$ cat src/rtl/axis_result_packer.sv
// ---------------------------------------------------------------------------
// axis_result_packer
//
// Sits between the PPU and the DMA TX stream. The PPU delivers one quantised
// result row per in_valid and cannot be stalled. Each row is held in a small
// FIFO and then sent as IN_WIDTH/OUT_WIDTH AXI-Stream beats, least
// significant slice first. tlast marks the final beat of the tile.
//
// Only the last K-tile of a tile carries real results. For earlier K-tiles,
// which hold partial sums, rows are counted and then thrown away.
//
// Parameters:
//   IN_WIDTH    row width from the PPU (lanes x 8 bit)
//   OUT_WIDTH   AXIS data width; IN_WIDTH must be a multiple of it
//   FIFO_DEPTH  number of row slots (power of 2, >= 2)
//   ROW_W       width of the row counters
//
// Ports:
//   clk, rst_n        single clock, asynchronous active-low reset
//   i_start           one-cycle pulse that arms a tile while idle
//   cfg_m_rows        number of rows expected in the tile (M)
//   cfg_last_tile     1 = forward rows, 0 = count and discard
//   in_valid/in_data  PPU row strobe and row data
//   axis_out_*        AXI-Stream master (tdata/tvalid/tready/tlast)
//   o_busy            high while a tile is running
//   o_done            one-cycle pulse when a tile completes
//   o_overflow        sticky flag for dropped rows
//
// Optional feature macro: RESULT_PACKER_OVF_EN
//   Defined   : o_overflow is set when any row is dropped. It stays set until
//               the next accepted i_start or a reset.
//   Undefined : o_overflow is tied to 0. Rows are still dropped in the same way.
// ---------------------------------------------------------------------------
module axis_result_packer #(
  parameter int IN_WIDTH   = 128,
  parameter int OUT_WIDTH  = 64,
  parameter int FIFO_DEPTH = 4,
  parameter int ROW_W      = 16
) (
  input  logic                 clk,
  input  logic                 rst_n,
  input  logic                 i_start,
  input  logic [ROW_W-1:0]     cfg_m_rows,
  input  logic                 cfg_last_tile,
  input  logic                 in_valid,
  input  logic [IN_WIDTH-1:0]  in_data,
  output logic [OUT_WIDTH-1:0] axis_out_tdata,
  output logic                 axis_out_tvalid,
  input  logic                 axis_out_tready,
  output logic                 axis_out_tlast,
  output logic                 o_busy,
  output logic                 o_done,
  output logic                 o_overflow
);

  localparam int R  = IN_WIDTH / OUT_WIDTH;
  localparam int BW = (R > 1) ? $clog2(R) : 1;
  localparam int PW = (FIFO_DEPTH > 1) ? $clog2(FIFO_DEPTH) : 1;
  localparam int CW = PW + 1;
  localparam logic [BW-1:0] LAST_BEAT = BW'(R - 1);
  localparam logic [CW-1:0] DEPTH_C   = CW'(FIFO_DEPTH);

  typedef enum logic {
    S_IDLE,
    S_RUN
  } state_t;

  state_t              r_state;
  logic [ROW_W-1:0]    r_m_rows;
  logic [ROW_W-1:0]    r_in_cnt;
  logic                r_last_tile;
  logic [IN_WIDTH-1:0] r_mem [FIFO_DEPTH];
  logic [PW-1:0]       r_wr_ptr;
  logic [PW-1:0]       r_rd_ptr;
  logic [CW-1:0]       r_count;
  logic [BW-1:0]       r_beat_idx;
  logic                r_done;

  logic                w_run;
  logic                w_row_acc;
  logic                w_push_req;
  logic                w_full;
  logic                w_tvalid;
  logic                w_last_beat;
  logic                w_pop;
  logic                w_push;
  logic                w_tlast;
  logic                w_complete;
  logic [IN_WIDTH-1:0] w_head;

  assign w_run      = (r_state == S_RUN);
  // A row counts toward M only while the tile is still short of M rows.
  // Extra strobes after that are ignored.
  assign w_row_acc  = w_run && in_valid && (r_in_cnt < r_m_rows);
  assign w_push_req = w_row_acc && r_last_tile;

  assign w_full      = (r_count == DEPTH_C);
  assign w_tvalid    = (r_count != '0);
  assign w_last_beat = (r_beat_idx == LAST_BEAT);
  assign w_pop       = w_tvalid && axis_out_tready && w_last_beat;
  // When the FIFO is full, the slot freed by this cycle's final-beat pop is
  // handed straight to the incoming row. That row is therefore not dropped.
  assign w_push      = w_push_req && (!w_full || w_pop);

  // tlast may rise only when no further row can follow the head row.
  // After in_cnt reaches M no push can occur, so tlast stays stable
  // while the sink stalls.
  assign w_tlast = w_tvalid && w_last_beat && (r_count == CW'(1)) &&
                   (r_in_cnt == r_m_rows);

  // Completion rules:
  //   forwarding tile : the tlast beat is accepted, or every stored row was
  //                     dropped (FIFO empty with M rows seen), so no tlast
  //                     can ever happen
  //   discarding tile : the Mth row is counted
  assign w_complete = w_run &&
                      (r_last_tile ?
                        ((w_tlast && axis_out_tready) ||
                         ((r_count == '0) && (r_in_cnt == r_m_rows))) :
                        (w_row_acc && ((r_in_cnt + 1'b1) == r_m_rows)));

  assign w_head = r_mem[r_rd_ptr];

  // Pick the current beat's slice out of the head row. tdata is forced to 0
  // when nothing is valid, so the unreset FIFO storage never shows on the bus.
  always_comb begin
    axis_out_tdata = '0;
    for (int b = 0; b < R; b++) begin
      if (w_tvalid && (r_beat_idx == BW'(b))) begin
        axis_out_tdata = w_head[b*OUT_WIDTH +: OUT_WIDTH];
      end
    end
  end

  assign axis_out_tvalid = w_tvalid;
  assign axis_out_tlast  = w_tlast;
  assign o_busy          = w_run;
  assign o_done          = r_done;

  // Row storage. It is not reset because the pointers and count define
  // which entries are valid.
  always_ff @(posedge clk) begin
    if (w_push) begin
      r_mem[r_wr_ptr] <= in_data;
    end
  end

  // Control: FIFO pointers, beat sequencing, tile FSM and the done pulse.
  always_ff @(posedge clk or negedge rst_n) begin
    if (!rst_n) begin
      r_state     <= S_IDLE;
      r_m_rows    <= '0;
      r_in_cnt    <= '0;
      r_last_tile <= 1'b0;
      r_wr_ptr    <= '0;
      r_rd_ptr    <= '0;
      r_count     <= '0;
      r_beat_idx  <= '0;
      r_done      <= 1'b0;
    end else begin
      r_done <= 1'b0;

      if (w_push) begin
        r_wr_ptr <= r_wr_ptr + 1'b1;
      end
      if (w_pop) begin
        r_rd_ptr <= r_rd_ptr + 1'b1;
      end
      r_count <= r_count + CW'(w_push) - CW'(w_pop);

      if (w_tvalid && axis_out_tready) begin
        r_beat_idx <= w_last_beat ? '0 : r_beat_idx + 1'b1;
      end

      case (r_state)
        S_IDLE: begin
          if (i_start) begin
            r_m_rows    <= cfg_m_rows;
            r_last_tile <= cfg_last_tile;
            r_in_cnt    <= '0;
            r_beat_idx  <= '0;
            // An empty tile completes at once, without entering RUN.
            if (cfg_m_rows == '0) begin
              r_done <= 1'b1;
            end else begin
              r_state <= S_RUN;
            end
          end
        end
        S_RUN: begin
          if (w_row_acc) begin
            r_in_cnt <= r_in_cnt + 1'b1;
          end
          if (w_complete) begin
            r_state <= S_IDLE;
            r_done  <= 1'b1;
          end
        end
        default: r_state <= S_IDLE;
      endcase
    end
  end

`ifdef RESULT_PACKER_OVF_EN
  logic w_drop;
  logic r_overflow;

  // A row is dropped when it should have been forwarded but found no free slot.
  assign w_drop = w_push_req && !w_push;

  // Sticky drop flag. It is cleared only when a new tile is accepted.
  always_ff @(posedge clk or negedge rst_n) begin
    if (!rst_n) begin
      r_overflow <= 1'b0;
    end else if ((r_state == S_IDLE) && i_start) begin
      r_overflow <= 1'b0;
    end else if (w_drop) begin
      r_overflow <= 1'b1;
    end
  end

  assign o_overflow = r_overflow;
`else
  assign o_overflow = 1'b0;
`endif

endmodule

$ cat config.mk
export PLATFORM = ihp-sg13g2
export DESIGN_NAME = axis_result_packer
export DESIGN_NICKNAME = d
export VERILOG_FILES = /design/src/rtl/axis_result_packer.sv
export SDC_FILE = /design/constraint.sdc
export NUM_CORES = 1
export LEC_CHECK = 0
export ABC_AREA = 1
export BUFFER_PORTS_ARGS = -buffer_cell sg13g2_buf_4
export CAP_MARGIN = 15
export CORE_ASPECT_RATIO = 0.9
export CORE_UTILIZATION = 50
export CTS_CLUSTER_SIZE = 4
export DETAILED_ROUTE_END_ITERATION = 10
export PLACE_DENSITY = 0.7
export SETUP_SLACK_MARGIN = 0.4
export SYNTH_ARGS = -nofsm -noshare
export SYNTH_HDL_FRONTEND = slang
export SYNTH_SLANG_ARGS = --single-unit
$ cat constraint.sdc
create_clock -name clk -period 2.25 [get_ports clk]
set_input_delay 0.45 -clock clk [delete_from_list [all_inputs] [get_ports clk]]
set_output_delay 0.45 -clock clk [all_outputs]
set_load 0.01 [all_outputs]
# Word level (Yosys, flattened, before mapping)
# Memory sizes are Yosys's and may differ from the RTL's.
# Cells that the tools add are included.
dict set report classes {
  addsub 6
  n_lt_le_gt_ge 1
  eq_ne 6
  muxes 20
  n_bitwise 2
  n_reduce_logical 22
}
# cell n
set ops {}
lappend ops {{64-bit two-way mux} 2}
lappend ops {{16-bit equality test} 2}
lappend ops {{16-bit two-way mux} 2}
lappend ops {{16-bit case mux with 2 select lines} 1}
lappend ops {{16-bit by 1-bit adder with 16-bit output (second input constant)} 1}
lappend ops {{16-bit zero test} 1}
lappend ops {{16-bit < comparator} 1}
lappend ops {{1-bit logical AND} 14}
lappend ops {{1-bit two-way mux} 13}
lappend ops {{2-bit by 1-bit adder with 2-bit output (second input constant)} 2}
lappend ops {{1-bit case mux with 2 select lines} 2}
lappend ops {{2-bit AND reduction} 2}
lappend ops {{3-bit by 1-bit adder with 3-bit output} 1}
lappend ops {{3-bit by 1-bit equality test with 1-bit output (second input constant)} 1}
lappend ops {{3-bit equality test (second input constant)} 1}
lappend ops {{3-bit zero test} 1}
lappend ops {{3-bit nonzero test} 1}
lappend ops {{3-bit by 1-bit subtractor with 3-bit output} 1}
lappend ops {{1-bit logical OR} 2}
lappend ops {{2-bit by 1-bit inequality test with 1-bit output (second input constant)} 1}
lappend ops {{2-bit inequality test (second input constant)} 1}
lappend ops {{1-bit inverter} 2}
lappend ops {{1-bit adder (second input constant)} 1}
lappend ops {{1-bit zero test} 1}
dict set report totals {
  ff_bits 43
  ram_bits 512
  out_inout_bits 69
  mem_count 1
}
# name depth word_bits read_ports rd_clocked_by_memory_dff write_ports line_no
set mem_list {}
lappend mem_list {r_mem 4 128 1 0 1 72} ;# logic [IN_WIDTH-1:0] r_mem [FIFO_DEPTH];

# Depth between registers and ports, before layout
# Gate-level depths: netlist of run 1.
dict set report depth {
  depth_word 10
  mapped_depth 20
}

# Worst setup path before layout of run 1
# No wires, ideal clock.
dict set report synth_timing {
  kind {input to register}
  from {input in_valid}
  to {memory r_mem[1][105]}
  setup_time_ns 0.123
  arrival_ns 1.621
  required_ns 2.127
  slack_ns 0.507
  cell_stages 16
  n_path_buf 5
  path_cell_list {nand2_1 -> a21oi_1 -> nand2_1 -> nor2_1 -> nand2_1 -> nor2_2 -> nand2_2 -> buf_8 -> nor3_2 -> buf_8 -> nand3_1 -> buf_8 -> buf_16 -> buf_16 -> nand2_1 -> o21ai_1}
}
dict set report synth_between {
  elab_chain_len 6
}
# item line_no
set synth_lines {}
lappend synth_lines {{start, declared} 45} ;# input logic in_valid,
lappend synth_lines {{1-bit logical AND (2 in series)} 94} ;# assign w_row_acc = w_run && in_valid && (r_in_cnt < r_m_rows);
lappend synth_lines {{1-bit logical AND} 95} ;# assign w_push_req = w_row_acc && r_last_tile;
lappend synth_lines {{1-bit logical AND} 103} ;# assign w_push = w_push_req && (!w_full || w_pop);
lappend synth_lines {{1-bit two-way mux} 143} ;# if (w_push) begin
lappend synth_lines {{1-bit two-way mux (not written as such)} 144} ;# r_mem[r_wr_ptr] <= in_data;
lappend synth_lines {{end, declared} 72}
# Every way passes these cells.

# Worst setup path after layout of run 1
dict set report layout_timing {
  from {register r_in_cnt[8]}
  to {register r_state (netlist: o_busy)}
}
dict set report layout_between {
  elab_chain_len 8
  word_cells_on_any_way 14
  cone_classes {add/sub: 1; order compare: 1; eq/ne: 2; mux: 3; reduce/logical: 7}
}
# item line_no
set layout_lines {}
lappend layout_lines {{start, declared} 70} ;# logic [ROW_W-1:0] r_in_cnt;
lappend layout_lines {{start signal, assigned} 192} ;# r_in_cnt <= r_in_cnt + 1'b1;
lappend layout_lines {{parallel branches: the longest is 4 deep, another holds 16-bit by 1-bit adder with 16-bit output} -}
lappend layout_lines {{1-bit two-way mux *} 117} ;# (r_last_tile ?
lappend layout_lines {{1-bit logical AND *} 116} ;# assign w_complete = w_run &&
lappend layout_lines {{1-bit two-way mux *} 194} ;# if (w_complete) begin
lappend layout_lines {{1-bit case mux with 2 select lines *} 175} ;# case (r_state)
lappend layout_lines {{end signal, assigned} 186} ;# r_state <= S_RUN;
lappend layout_lines {{end signal, assigned} 195} ;# r_state <= S_IDLE;
lappend layout_lines {{end signal, assigned} 199} ;# default: r_state <= S_IDLE;
lappend layout_lines {{end, declared} 68} ;# state_t r_state;
# Mark *: on every way between the ends.
# A chain may end at the register's enable or synchronous reset.

==> metrics, run 1 <==
most frequent cells in the layout o21ai_1, dfrbpq_1, tiehi; post-synth cell types 32; GPL Wtd Cong 0.482; type of the tightest min-delay check in2reg; worst-margin pin slew 0.438 ns; fin crit period 2.10 ns; DRT Pass-1 Iters 5; Seq/Total Area, Yosys 0.504; crit path max fanout 6; Final Skew 0.0168 ns; WHS 0.244 ns; synth warn 1; starting DRC count in detailed routing 1564; Worst setup SP type flip-flop; largest net degree at the start of global routing 17; Worst-Skew Late Latency 0.40 ns; max-fanout violation count 1; max-slew violations 0; Reg power frac 0.322; Int Power 0.0323 W; root buffer cell buf_16; sw power 0.00954 W; failing checks max-fanout violations; routed via count 25200; syn_area_per_cell 16.6 sq um; GRT overflow 0; ANT nets after route 0; worst reg2reg endpoint o_busy; RSZ-0062 raised after global routing yes; WP data arrival 2.38 ns; cell count after synthesis 3249; worst path cell trace nor2_1 > nor2_1 > nand2_2 > nor2_2 > nand2_2 > nor4_2 > buf_1 > buf_2 > buf_2 > buf_1 > buf_1 > buf_1 > buf_2 > buf_2 > buf_2 > buf_1 > buf_1 > buf_1 > buf_1 > buf_2 > a21oi_2 > nand2_1 > nand2_1; CP endpoint kind flip-flop; CP bufs+invs 14; RR Startpoint r_in_cnt[8]; setup TNS 0 ns; Row Count 82; Starting Density 0.504; Die Y 347 microns; vias in the first global route 24500; busiest grt layer Metal2; die span in x 381 microns; n_diodes 0; pwr dens 548 nW/um^2; switching share of power 0.228; Hold Vio Cnt, Final 0; core area 107000 sq um; area delta synth->final 41.5%; Top FF cell, synth dfrbpq_1; WHS Endpoint r_last_tile; Comb pwr share 0.266; Finished Cell Area 76300 sq um; most common cell after layout, fill and taps aside o21ai_1; WL final 119000 microns; TritonCTS clock tree done; Worst path max stage delay 0.26 ns; placed instance area 58600 sq um; hold_buf cts 0; Worst-path clk slew 0.02 ns; CTS Buf Count 188; most numerous cell on the critical path buf_1; routed vias/inst 5.65; H-tree depth 5; Metal4 usage 0.00437; Lkg Pwr 2710 nW; Top delay family on crit path buffers and inverters; status complete, but fails checks; Mapped Area 53900 sq um; PortBufs 217; Die Footprint 132000 sq um; # clock sinks 555; Tcrit/Tclk final 0.933; R2R Setup Slk 0.15 ns; Max Clock Freq 477 MHz; #FFs+latches synth 555; hold_sp cfg_last_tile; Peak supply drop 26.2 mV; Setup CP Type reg2reg; hold depth 3; Global Route Usage Sum 0.107; io pins 219; global-route track usage on Metal2 0.276; Crit-path slowest cell dfrbpq_1; WL per Instance 26.6 microns; DP HPWL 81000 microns; CTS max path bufs 4; R2R cell count 23; Slew HR 0.825; Clk pwr share 0.411; first-pass GRT wire length 169000 microns; grt Metal3 use 0.160; max-cap violations 0; antenna violations before repair 0; drt drc 0; post-layout net count 4598; Final Core Density 0.713; # Taps 0; final setup vio count 0; Worst Path Required 2.53 ns; fraction of layout instances using a drive strength above 1 0.271
[final cells by class]
class	instances	area [sq um]
tie cells	513	3720
clock inverters	1	5.44
multi-input cells	2123	20100
fillers	4515	30800
clock buffers	199	9030
flip-flops and latches	555	27200
inverters	316	1780
repair buffers	751	14500
[cells in the mapped netlist, types with 25 or more instances]
| library cell | instances | area, sq um |
|---|---|---|
| buf_8 | 25 | 590 |
| buf_1 | 115 | 835 |
| inv_1 | 314 | 1710 |
| dfrbpq_1 | 555 | 27200 |
| nor2_1 | 35 | 254 |
| nand2b_1 | 265 | 2400 |
| a21oi_1 | 273 | 2480 |
| nand2_1 | 278 | 2020 |
| buf_16 | 82 | 3720 |
| or2_1 | 64 | 581 |
| nand2_2 | 322 | 3510 |
| o21ai_1 | 671 | 6090 |
| nand3_1 | 145 | 1320 |
[layer usage]
metal	part of all wire	wire, microns	vias to the layer above
Metal5	0.00030	35	-
Metal4	0.046	5420	4
Metal3	0.39	45900	712
Metal2	0.57	67200	11500
Metal1	-	-	12900
[state kept, by name, summed over array words and instances (netlist names), 2 cells and up]
name and flops:
r_wr_ptr 2, r_in_cnt 16, r_mem 512, r_rd_ptr 2
r_m_rows 16, r_count 3
[worst register-to-register path: stages, from the launching register on]
cell and delay, ns:
dfrbpq_1 0.26, nor2_1 0.09, nor2_1 0.10, nand2_2 0.09, nor2_2 0.07, nand2_2 0.10
nor4_2 0.14, buf_1 0.12, buf_2 0.08, buf_2 0.07, buf_1 0.06, buf_1 0.06
buf_1 0.06, buf_2 0.07, buf_2 0.07, buf_2 0.07, buf_1 0.06, buf_1 0.07
buf_1 0.06, buf_1 0.06, buf_2 0.08, a21oi_2 0.06, nand2_1 0.05, nand2_1 0.04
[cell families (layout without fill, tap and decap cells)]
| kind of cell | count (synthesis) | after routing | synth area share |
|---|---|---|---|
| AOI/OAI and AO/OA | 948 | 948 | 0.160 |
| xor gates and xnor gates | 22 | 22 | 0.00592 |
| buffers and inverters | 569 | 1267 | 0.134 |
| DFF | 555 | 555 | 0.504 |
| other | 2 | 513 | 0.000269 |
| and+or+nand+nor | 1153 | 1153 | 0.196 |
[power by group through the flow]
stage / clock network (W) / registers [W] / logic [W]
5_1_grt: 0.0178 / 0.0135 / 0.0119
6_report: 0.0172 / 0.0135 / 0.0111
3_3_place_gp: 0 / 0.0136 / 0.00686
4_1_cts: 0.0172 / 0.0135 / 0.0102
2_1_floorplan: 0 / 0.0135 / 0.00367
3_5_place_dp: 0 / 0.0136 / 0.00691
[metrics by stage]
stage | power, W | std cells | worst slack [ns]
3_5_place_dp | 0.0205 | 4125 | 0.0682
6_report | 0.0418 | 4458 | 0.152
3_3_place_gp | 0.0204 | 4125 | 0.0749
5_1_grt | 0.0431 | 4458 | -0.0189
2_1_floorplan | 0.0172 | 3760 | 0.507
4_1_cts | 0.0409 | 4385 | 0.185
[what timing repair did]
item                                    in CTS  in global routing
cloned                                       0                  0
pin swaps                                  109                 97
gates resized for setup                    431                477
setup buffers                               60                 73
endpoints found under the setup margin     505                586
[worst max path at each step]
stage	from	cells past startpoint	endpoint	slack, ns
floorplan	in_valid	16	r_mem[1][105]	0.51
global placement	in_valid	14	r_mem[3][7]	0.07
detailed placement	in_valid	14	r_mem[3][44]	0.07
CTS	r_in_cnt[13]	8	axis_out_tlast	0.18
global route	r_in_cnt[8]	23	o_busy	-0.02
finish	r_in_cnt[8]	23	o_busy	0.15
Power figures use the tool's default switching activity.
==> inputs of run 2 (changes only) <==
PLACE_DENSITY = 0.73   (was 0.7)
clock period = 1.85 ns   (was 2.25 ns; I/O delays follow)
==> metrics, run 2 (synthesis gave the netlist of run 1 again) <==
status complete, but fails checks; failing checks max-fanout violations, negative setup slack; Hold Vio Cnt, Final 0 (unchanged); drt drc 0 (unchanged); starting DRC count in detailed routing 2267 (+45%); max-cap violations 0 (unchanged); type of the tightest min-delay check in2async; total power 0.0502 W (+20%); routed vias/inst 6.04 (+6.9%); final setup vio count 550 (+550); WP data arrival 2.36 ns (-0.02 ns); Biggest register r_mem; max-slew violations 0 (unchanged); io pins 219 (unchanged); TritonCTS clock tree done; area delta synth->final 51.0%; fin crit period 2.13 ns (+0.0341 ns); Worst Setup Slack post-DPL -0.216 ns (-0.285 ns); vias in the first global route 25600 (+4.7%); Row Count 82 (unchanged); DRT Pass-1 Iters 5 (unchanged); CTS Buf Count 188 (unchanged); GRT overflow 0 (unchanged); Peak supply drop 24.7 mV (-5.5%); Largest register FFs 512 (unchanged); pwr dens 617 nW/um^2 (+13%); Final Skew 0.0220 ns (+0.00521 ns); Final Worst Setup Slack -0.282 ns (-0.434 ns); Worst Path Required 2.08 ns (-0.45 ns); # Taps 0 (unchanged); Global Route Usage Sum 0.113 (+0.00539); Die Footprint 132000 sq um (unchanged); Non-Filler Instances 4540 (+1.8%); Worst-Skew Late Latency 0.41 ns (about the same); placed instance area 60100 sq um (+2.5%); Setup CP Type reg2reg; crit path max fanout 7 (+1); max-fanout violation count 1 (unchanged); RSZ-0062 raised after global routing yes; n_diodes 0 (unchanged); PortBufs 217 (unchanged); Worst setup SP type flip-flop; # placed instances 4150 (+0.61%); Starting Density 0.504 (unchanged); Finished Cell Area 81400 sq um (+6.7%); fraction of layout instances using a drive strength above 1 0.309 (+0.0380); DP HPWL 80000 microns (-1.3%); routed via count 27400 (+8.9%); largest net degree at the start of global routing 17 (unchanged); GPL Wtd Cong 0.484 (+0.33%); die span in x 381 microns (unchanged); sequential cell area 27200 sq um (about the same); Max Clock Freq 469 MHz (-1.6%); Worst-path clk slew 0.02 ns (about the same); antenna violations before repair 0 (unchanged); area occupied by multi-input gates 20300 sq um (+1.3%); ANT nets after route 0 (unchanged); CTS max path bufs 4 (unchanged); Lkg Pwr 2610 nW (-3.7%); post-layout net count 4680 (+1.8%); core area 107000 sq um (unchanged); # clock sinks 555 (unchanged); CP endpoint kind flip-flop; Slew HR 0.838 (+0.0125); Die Y 347 microns (unchanged); Largest regs r_mem (512), r_in_cnt (16), r_m_rows (16); root buffer cell buf_16; setup TNS -60.32 ns (-60.32 ns); worst-margin pin slew 0.407 ns (-0.0312 ns); most common cell after layout, fill and taps aside o21ai_1; WL final 137000 microns (+15%); first-pass GRT wire length 179000 microns (+5.9%); FILL cells 3688 (-18%); WL per Instance 30.1 microns (+13%); H-tree depth 5 (unchanged); Tcrit/Tclk final 1.15 (+0.220); most frequent cells in the layout o21ai_1, dfrbpq_1, tiehi
[run 2: timing repair]
item                                   4_1_cts  5_1_grt
hold buffers                                 0        0
endpoints found under the hold margin        0        0
resized for setup                          633      460
setup buffers                              103       87
setup endpoints to repair                  600      601
pin swaps                                  132       86
[run 2: where the power goes]
group / internal, W / total, W / switching, W
logic: 0.00628 / 0.0127 / 0.00640
clock network: 0.0156 / 0.0211 / 0.00555
registers: 0.0164 / 0.0164 / 0.0000394
[run 2: per-layer routing]
metal,track usage,wire length (microns),vias up,part of all wire
Metal1,-,-,13100,-
Metal2,0.302,77600,12900,0.57
Metal3,0.158,48700,1367,0.36
Metal4,0.00481,10400,16,0.076
Metal5,0,81,-,0.00059
[run 2: path summary, 6_finish.rpt]
check	cells after the start	from	slack, ns	endpoint
hold reg to reg	2	r_mem[0][77]	0.28	r_mem[0][77]
hold / removal	1	rst_n	0.17	r_m_rows[2]
min in group clk	3	cfg_m_rows[15]	0.17	r_m_rows[15]
max in group asynchronous	3	rst_n	1.12	r_wr_ptr[1]
setup reg to reg	19	r_m_rows[15]	-0.28	r_mem[3][98]
setup / recovery	19	r_m_rows[15]	-0.28	r_mem[3][98]
[run 2: area by class of cell]
cell class / instances / share of cell area
flip-flops and latches: 555 / 0.334
multi-input cells: 2123 / 0.249
repair buffers: 833 / 0.238
clock buffers: 199 / 0.111
tie cells: 513 / 0.0457
inverters: 316 / 0.0215
clock inverters: 1 / 0.0000668
[run 2: critical path: stages (launching register included)]
cell,delay [ns]
dfrbpq_2,0.19
xnor2_1,0.12
buf_1,0.09
nand3b_1,0.06
buf_1,0.09
nor2b_2,0.04
nor2_2,0.07
nand2_2,0.06
nor2_2,0.09
nand2_2,0.08
nor3_2,0.18
buf_1,0.12
buf_1,0.07
nand3_1,0.10
buf_2,0.12
buf_16,0.09
buf_2,0.09
buf_8,0.08
buf_8,0.07
o21ai_1,0.16
[run 2: per-stage QoR]
stage,utilization,hold slack (ns)
floorplan,-,0.264
global placement,0.561,0.273
detailed placement,0.561,0.278
CTS,0.705,0.105
global route,0.760,0.106
finish,0.760,0.171
==> inputs of run 3 (changes only) <==
CAP_MARGIN = not set   (was 15)
SKIP_CTS_REPAIR_TIMING = 1   (was not set)
==> metrics, run 3 (synthesis gave the netlist of run 1 again) <==
io pins 219 (unchanged); core area 107000 sq um (unchanged); worst path cell trace xor2_1 > nor2_2 > nand2_1 > nand2_2 > nand2_2 > nand2_2 > nor2_2 > nand2_2 > nor3_2 > buf_2 > nand3_1 > buf_2 > buf_8 > buf_16 > buf_16 > buf_16 > buf_4 > o21ai_1; Largest regs r_mem (512), r_in_cnt (16), r_m_rows (16); Metal3 wire length 44100 microns (-9.5%); GRT overflow 0 (unchanged); post-layout net count 4587 (-2.0%); drt drc 0 (unchanged); Worst-Skew Late Latency 0.42 ns (about the same); CTS Buf Count 188 (unchanged); DRT Metal2 WL 68000 microns (-12%); Metal4 WL 5200 microns (-50%); Starting Density 0.504 (unchanged); Die Footprint 132000 sq um (unchanged); DRT Pass-1 Iters 5 (unchanged); Worst setup SP type flip-flop; Top Metal Used Metal5; max-fanout violation count 1 (unchanged); worst-margin pin slew 0.366 ns (-0.0414 ns); routed vias/inst 5.69 (-5.9%); PortBufs 217 (unchanged); area delta synth->final 42.4%; Worst Path Required 2.13 ns (+0.05 ns); most common cell after layout, fill and taps aside o21ai_1; Biggest register r_mem; TritonCTS clock tree done; total power 0.0515 W (+2.5%); Finished Cell Area 76800 sq um (-5.7%); GPL Wtd Cong 0.484 (unchanged); Worst-path clk slew 0.02 ns (about the same); Largest register FFs 512 (unchanged); placed instance area 60100 sq um (unchanged); H-tree depth 5 (unchanged); routed via count 25300 (-7.8%); WL final 117000 microns (-14%); Max Clock Freq 519 MHz (+11%); final setup vio count 77 (-86%); vias in the first global route 24500 (-4.5%); # clock sinks 555 (unchanged); fin crit period 1.93 ns (-0.206 ns); Setup CP Type reg2reg; largest net degree at the start of global routing 17 (unchanged); max-slew violations 0 (unchanged); CTS max path bufs 4 (unchanged); failing checks max-fanout violations, negative setup slack; antenna violations before repair 0 (unchanged); Slew HR 0.854 (+0.0165); Worst path max stage delay 0.21 ns (+0.02 ns); pwr dens 670 nW/um^2 (+8.7%); Tcrit/Tclk final 1.04 (-0.112); die span in x 381 microns (unchanged); Crit-path slowest cell dfrbpq_1; Peak supply drop 13.7 mV (-45%); Lkg Pwr 2730 nW (+4.8%); Top delay family on crit path simple AND/OR/NAND/NOR gates; RSZ-0062 raised after global routing yes; ANT nets after route 0 (unchanged); starting DRC count in detailed routing 1619 (-29%); type of the tightest min-delay check in2reg; Final Worst Setup Slack -0.0757 ns (+0.206 ns); max-cap violations 0 (unchanged); status complete, but fails checks; Row Count 82 (unchanged); setup TNS -2.19 ns (+58.13 ns); CP bufs+invs 7 (-2); Global Route Usage Sum 0.103 (-0.00995); n_diodes 0 (unchanged); Die Y 347 microns (unchanged); most frequent cells in the layout o21ai_1, dfrbpq_1, tiehi; WP data arrival 2.20 ns (-0.16 ns); CP endpoint kind flip-flop; WL per Instance 26.4 microns (-13%); Hold Vio Cnt, Final 0 (unchanged); Worst Setup Slack post-DPL -0.216 ns (unchanged); first-pass GRT wire length 164000 microns (-8.4%); # Taps 0 (unchanged); Final Skew 0.0367 ns (+0.0147 ns); FILL cells 4297 (+17%); most numerous cell on the critical path nand2_2; DP HPWL 80000 microns (unchanged); fraction of layout instances using a drive strength above 1 0.294 (-0.0153); WHS 0.164 ns (-0.00695 ns); root buffer cell buf_16; crit path max fanout 6 (-1)
## run 3: cell count changes in the layout (fill, tap and decap cells not counted), moves of 11 or more
cell,change
nand2_1,+48
a21oi_1,-35
buf_8,+18
buf_16,-113
buf_1,-20
buf_4,+11
buf_2,+11
nand2_2,-48
a21oi_2,+35
## run 3: routing by layer
layer | up-vias | global-route usage
Metal2 | 11600 | 0.268
Metal3 | 797 | 0.152
Metal5 | - | 0
Metal4 | 7 | 0.000780
Metal1 | 12900 | -
## run 3: power breakdown
group,switching (W),internal (W)
sequential,0.0000343,0.0164
combinational,0.00640,0.00771
clock,0.00540,0.0156
## run 3: cell type report
type	count	area [sq um]	share of cell area
sequential	555	27200	0.354
multi-input combinational	2123	20300	0.264
timing repair buffer	740	14800	0.193
clock buffer	199	9030	0.117
tie	513	3720	0.0485
inverter	316	1750	0.0227
clock inverter	1	5.44	0.0000708
## run 3: per-stage QoR
stage,utilization,std cells
2_1_floorplan,-,3760
3_3_place_gp,0.561,4149
3_5_place_dp,0.561,4150
4_1_cts,0.645,4350
5_1_grt,0.717,4447
6_report,0.717,4447
## run 3: path summary, 6_finish.rpt
check                               from      endpoint  slack (ns)  depth (start not counted)
hold / removal             cfg_m_rows[8]   r_m_rows[8]        0.16                          3
hold reg to reg             r_mem[2][29]  r_mem[2][29]        0.28                          2
min in group asynchronous          rst_n   r_m_rows[2]        0.17                          1
setup reg to reg            r_in_cnt[11]  r_mem[2][77]       -0.08                         18
max in group asynchronous          rst_n   r_wr_ptr[1]        1.11                          3
setup / recovery            r_in_cnt[11]  r_mem[2][77]       -0.08                         18
## run 3: worst register-to-register path, stage delays in order (launching register included)
cell and delay [ns]:
dfrbpq_1 0.21, xor2_1 0.16, nor2_2 0.07, nand2_1 0.05
nand2_2 0.05, nand2_2 0.04, nand2_2 0.05, nor2_2 0.09
nand2_2 0.08, nor3_2 0.14, buf_2 0.12, nand3_1 0.11
buf_2 0.11, buf_8 0.10, buf_16 0.09, buf_16 0.08
buf_16 0.08, buf_4 0.09, o21ai_1 0.09
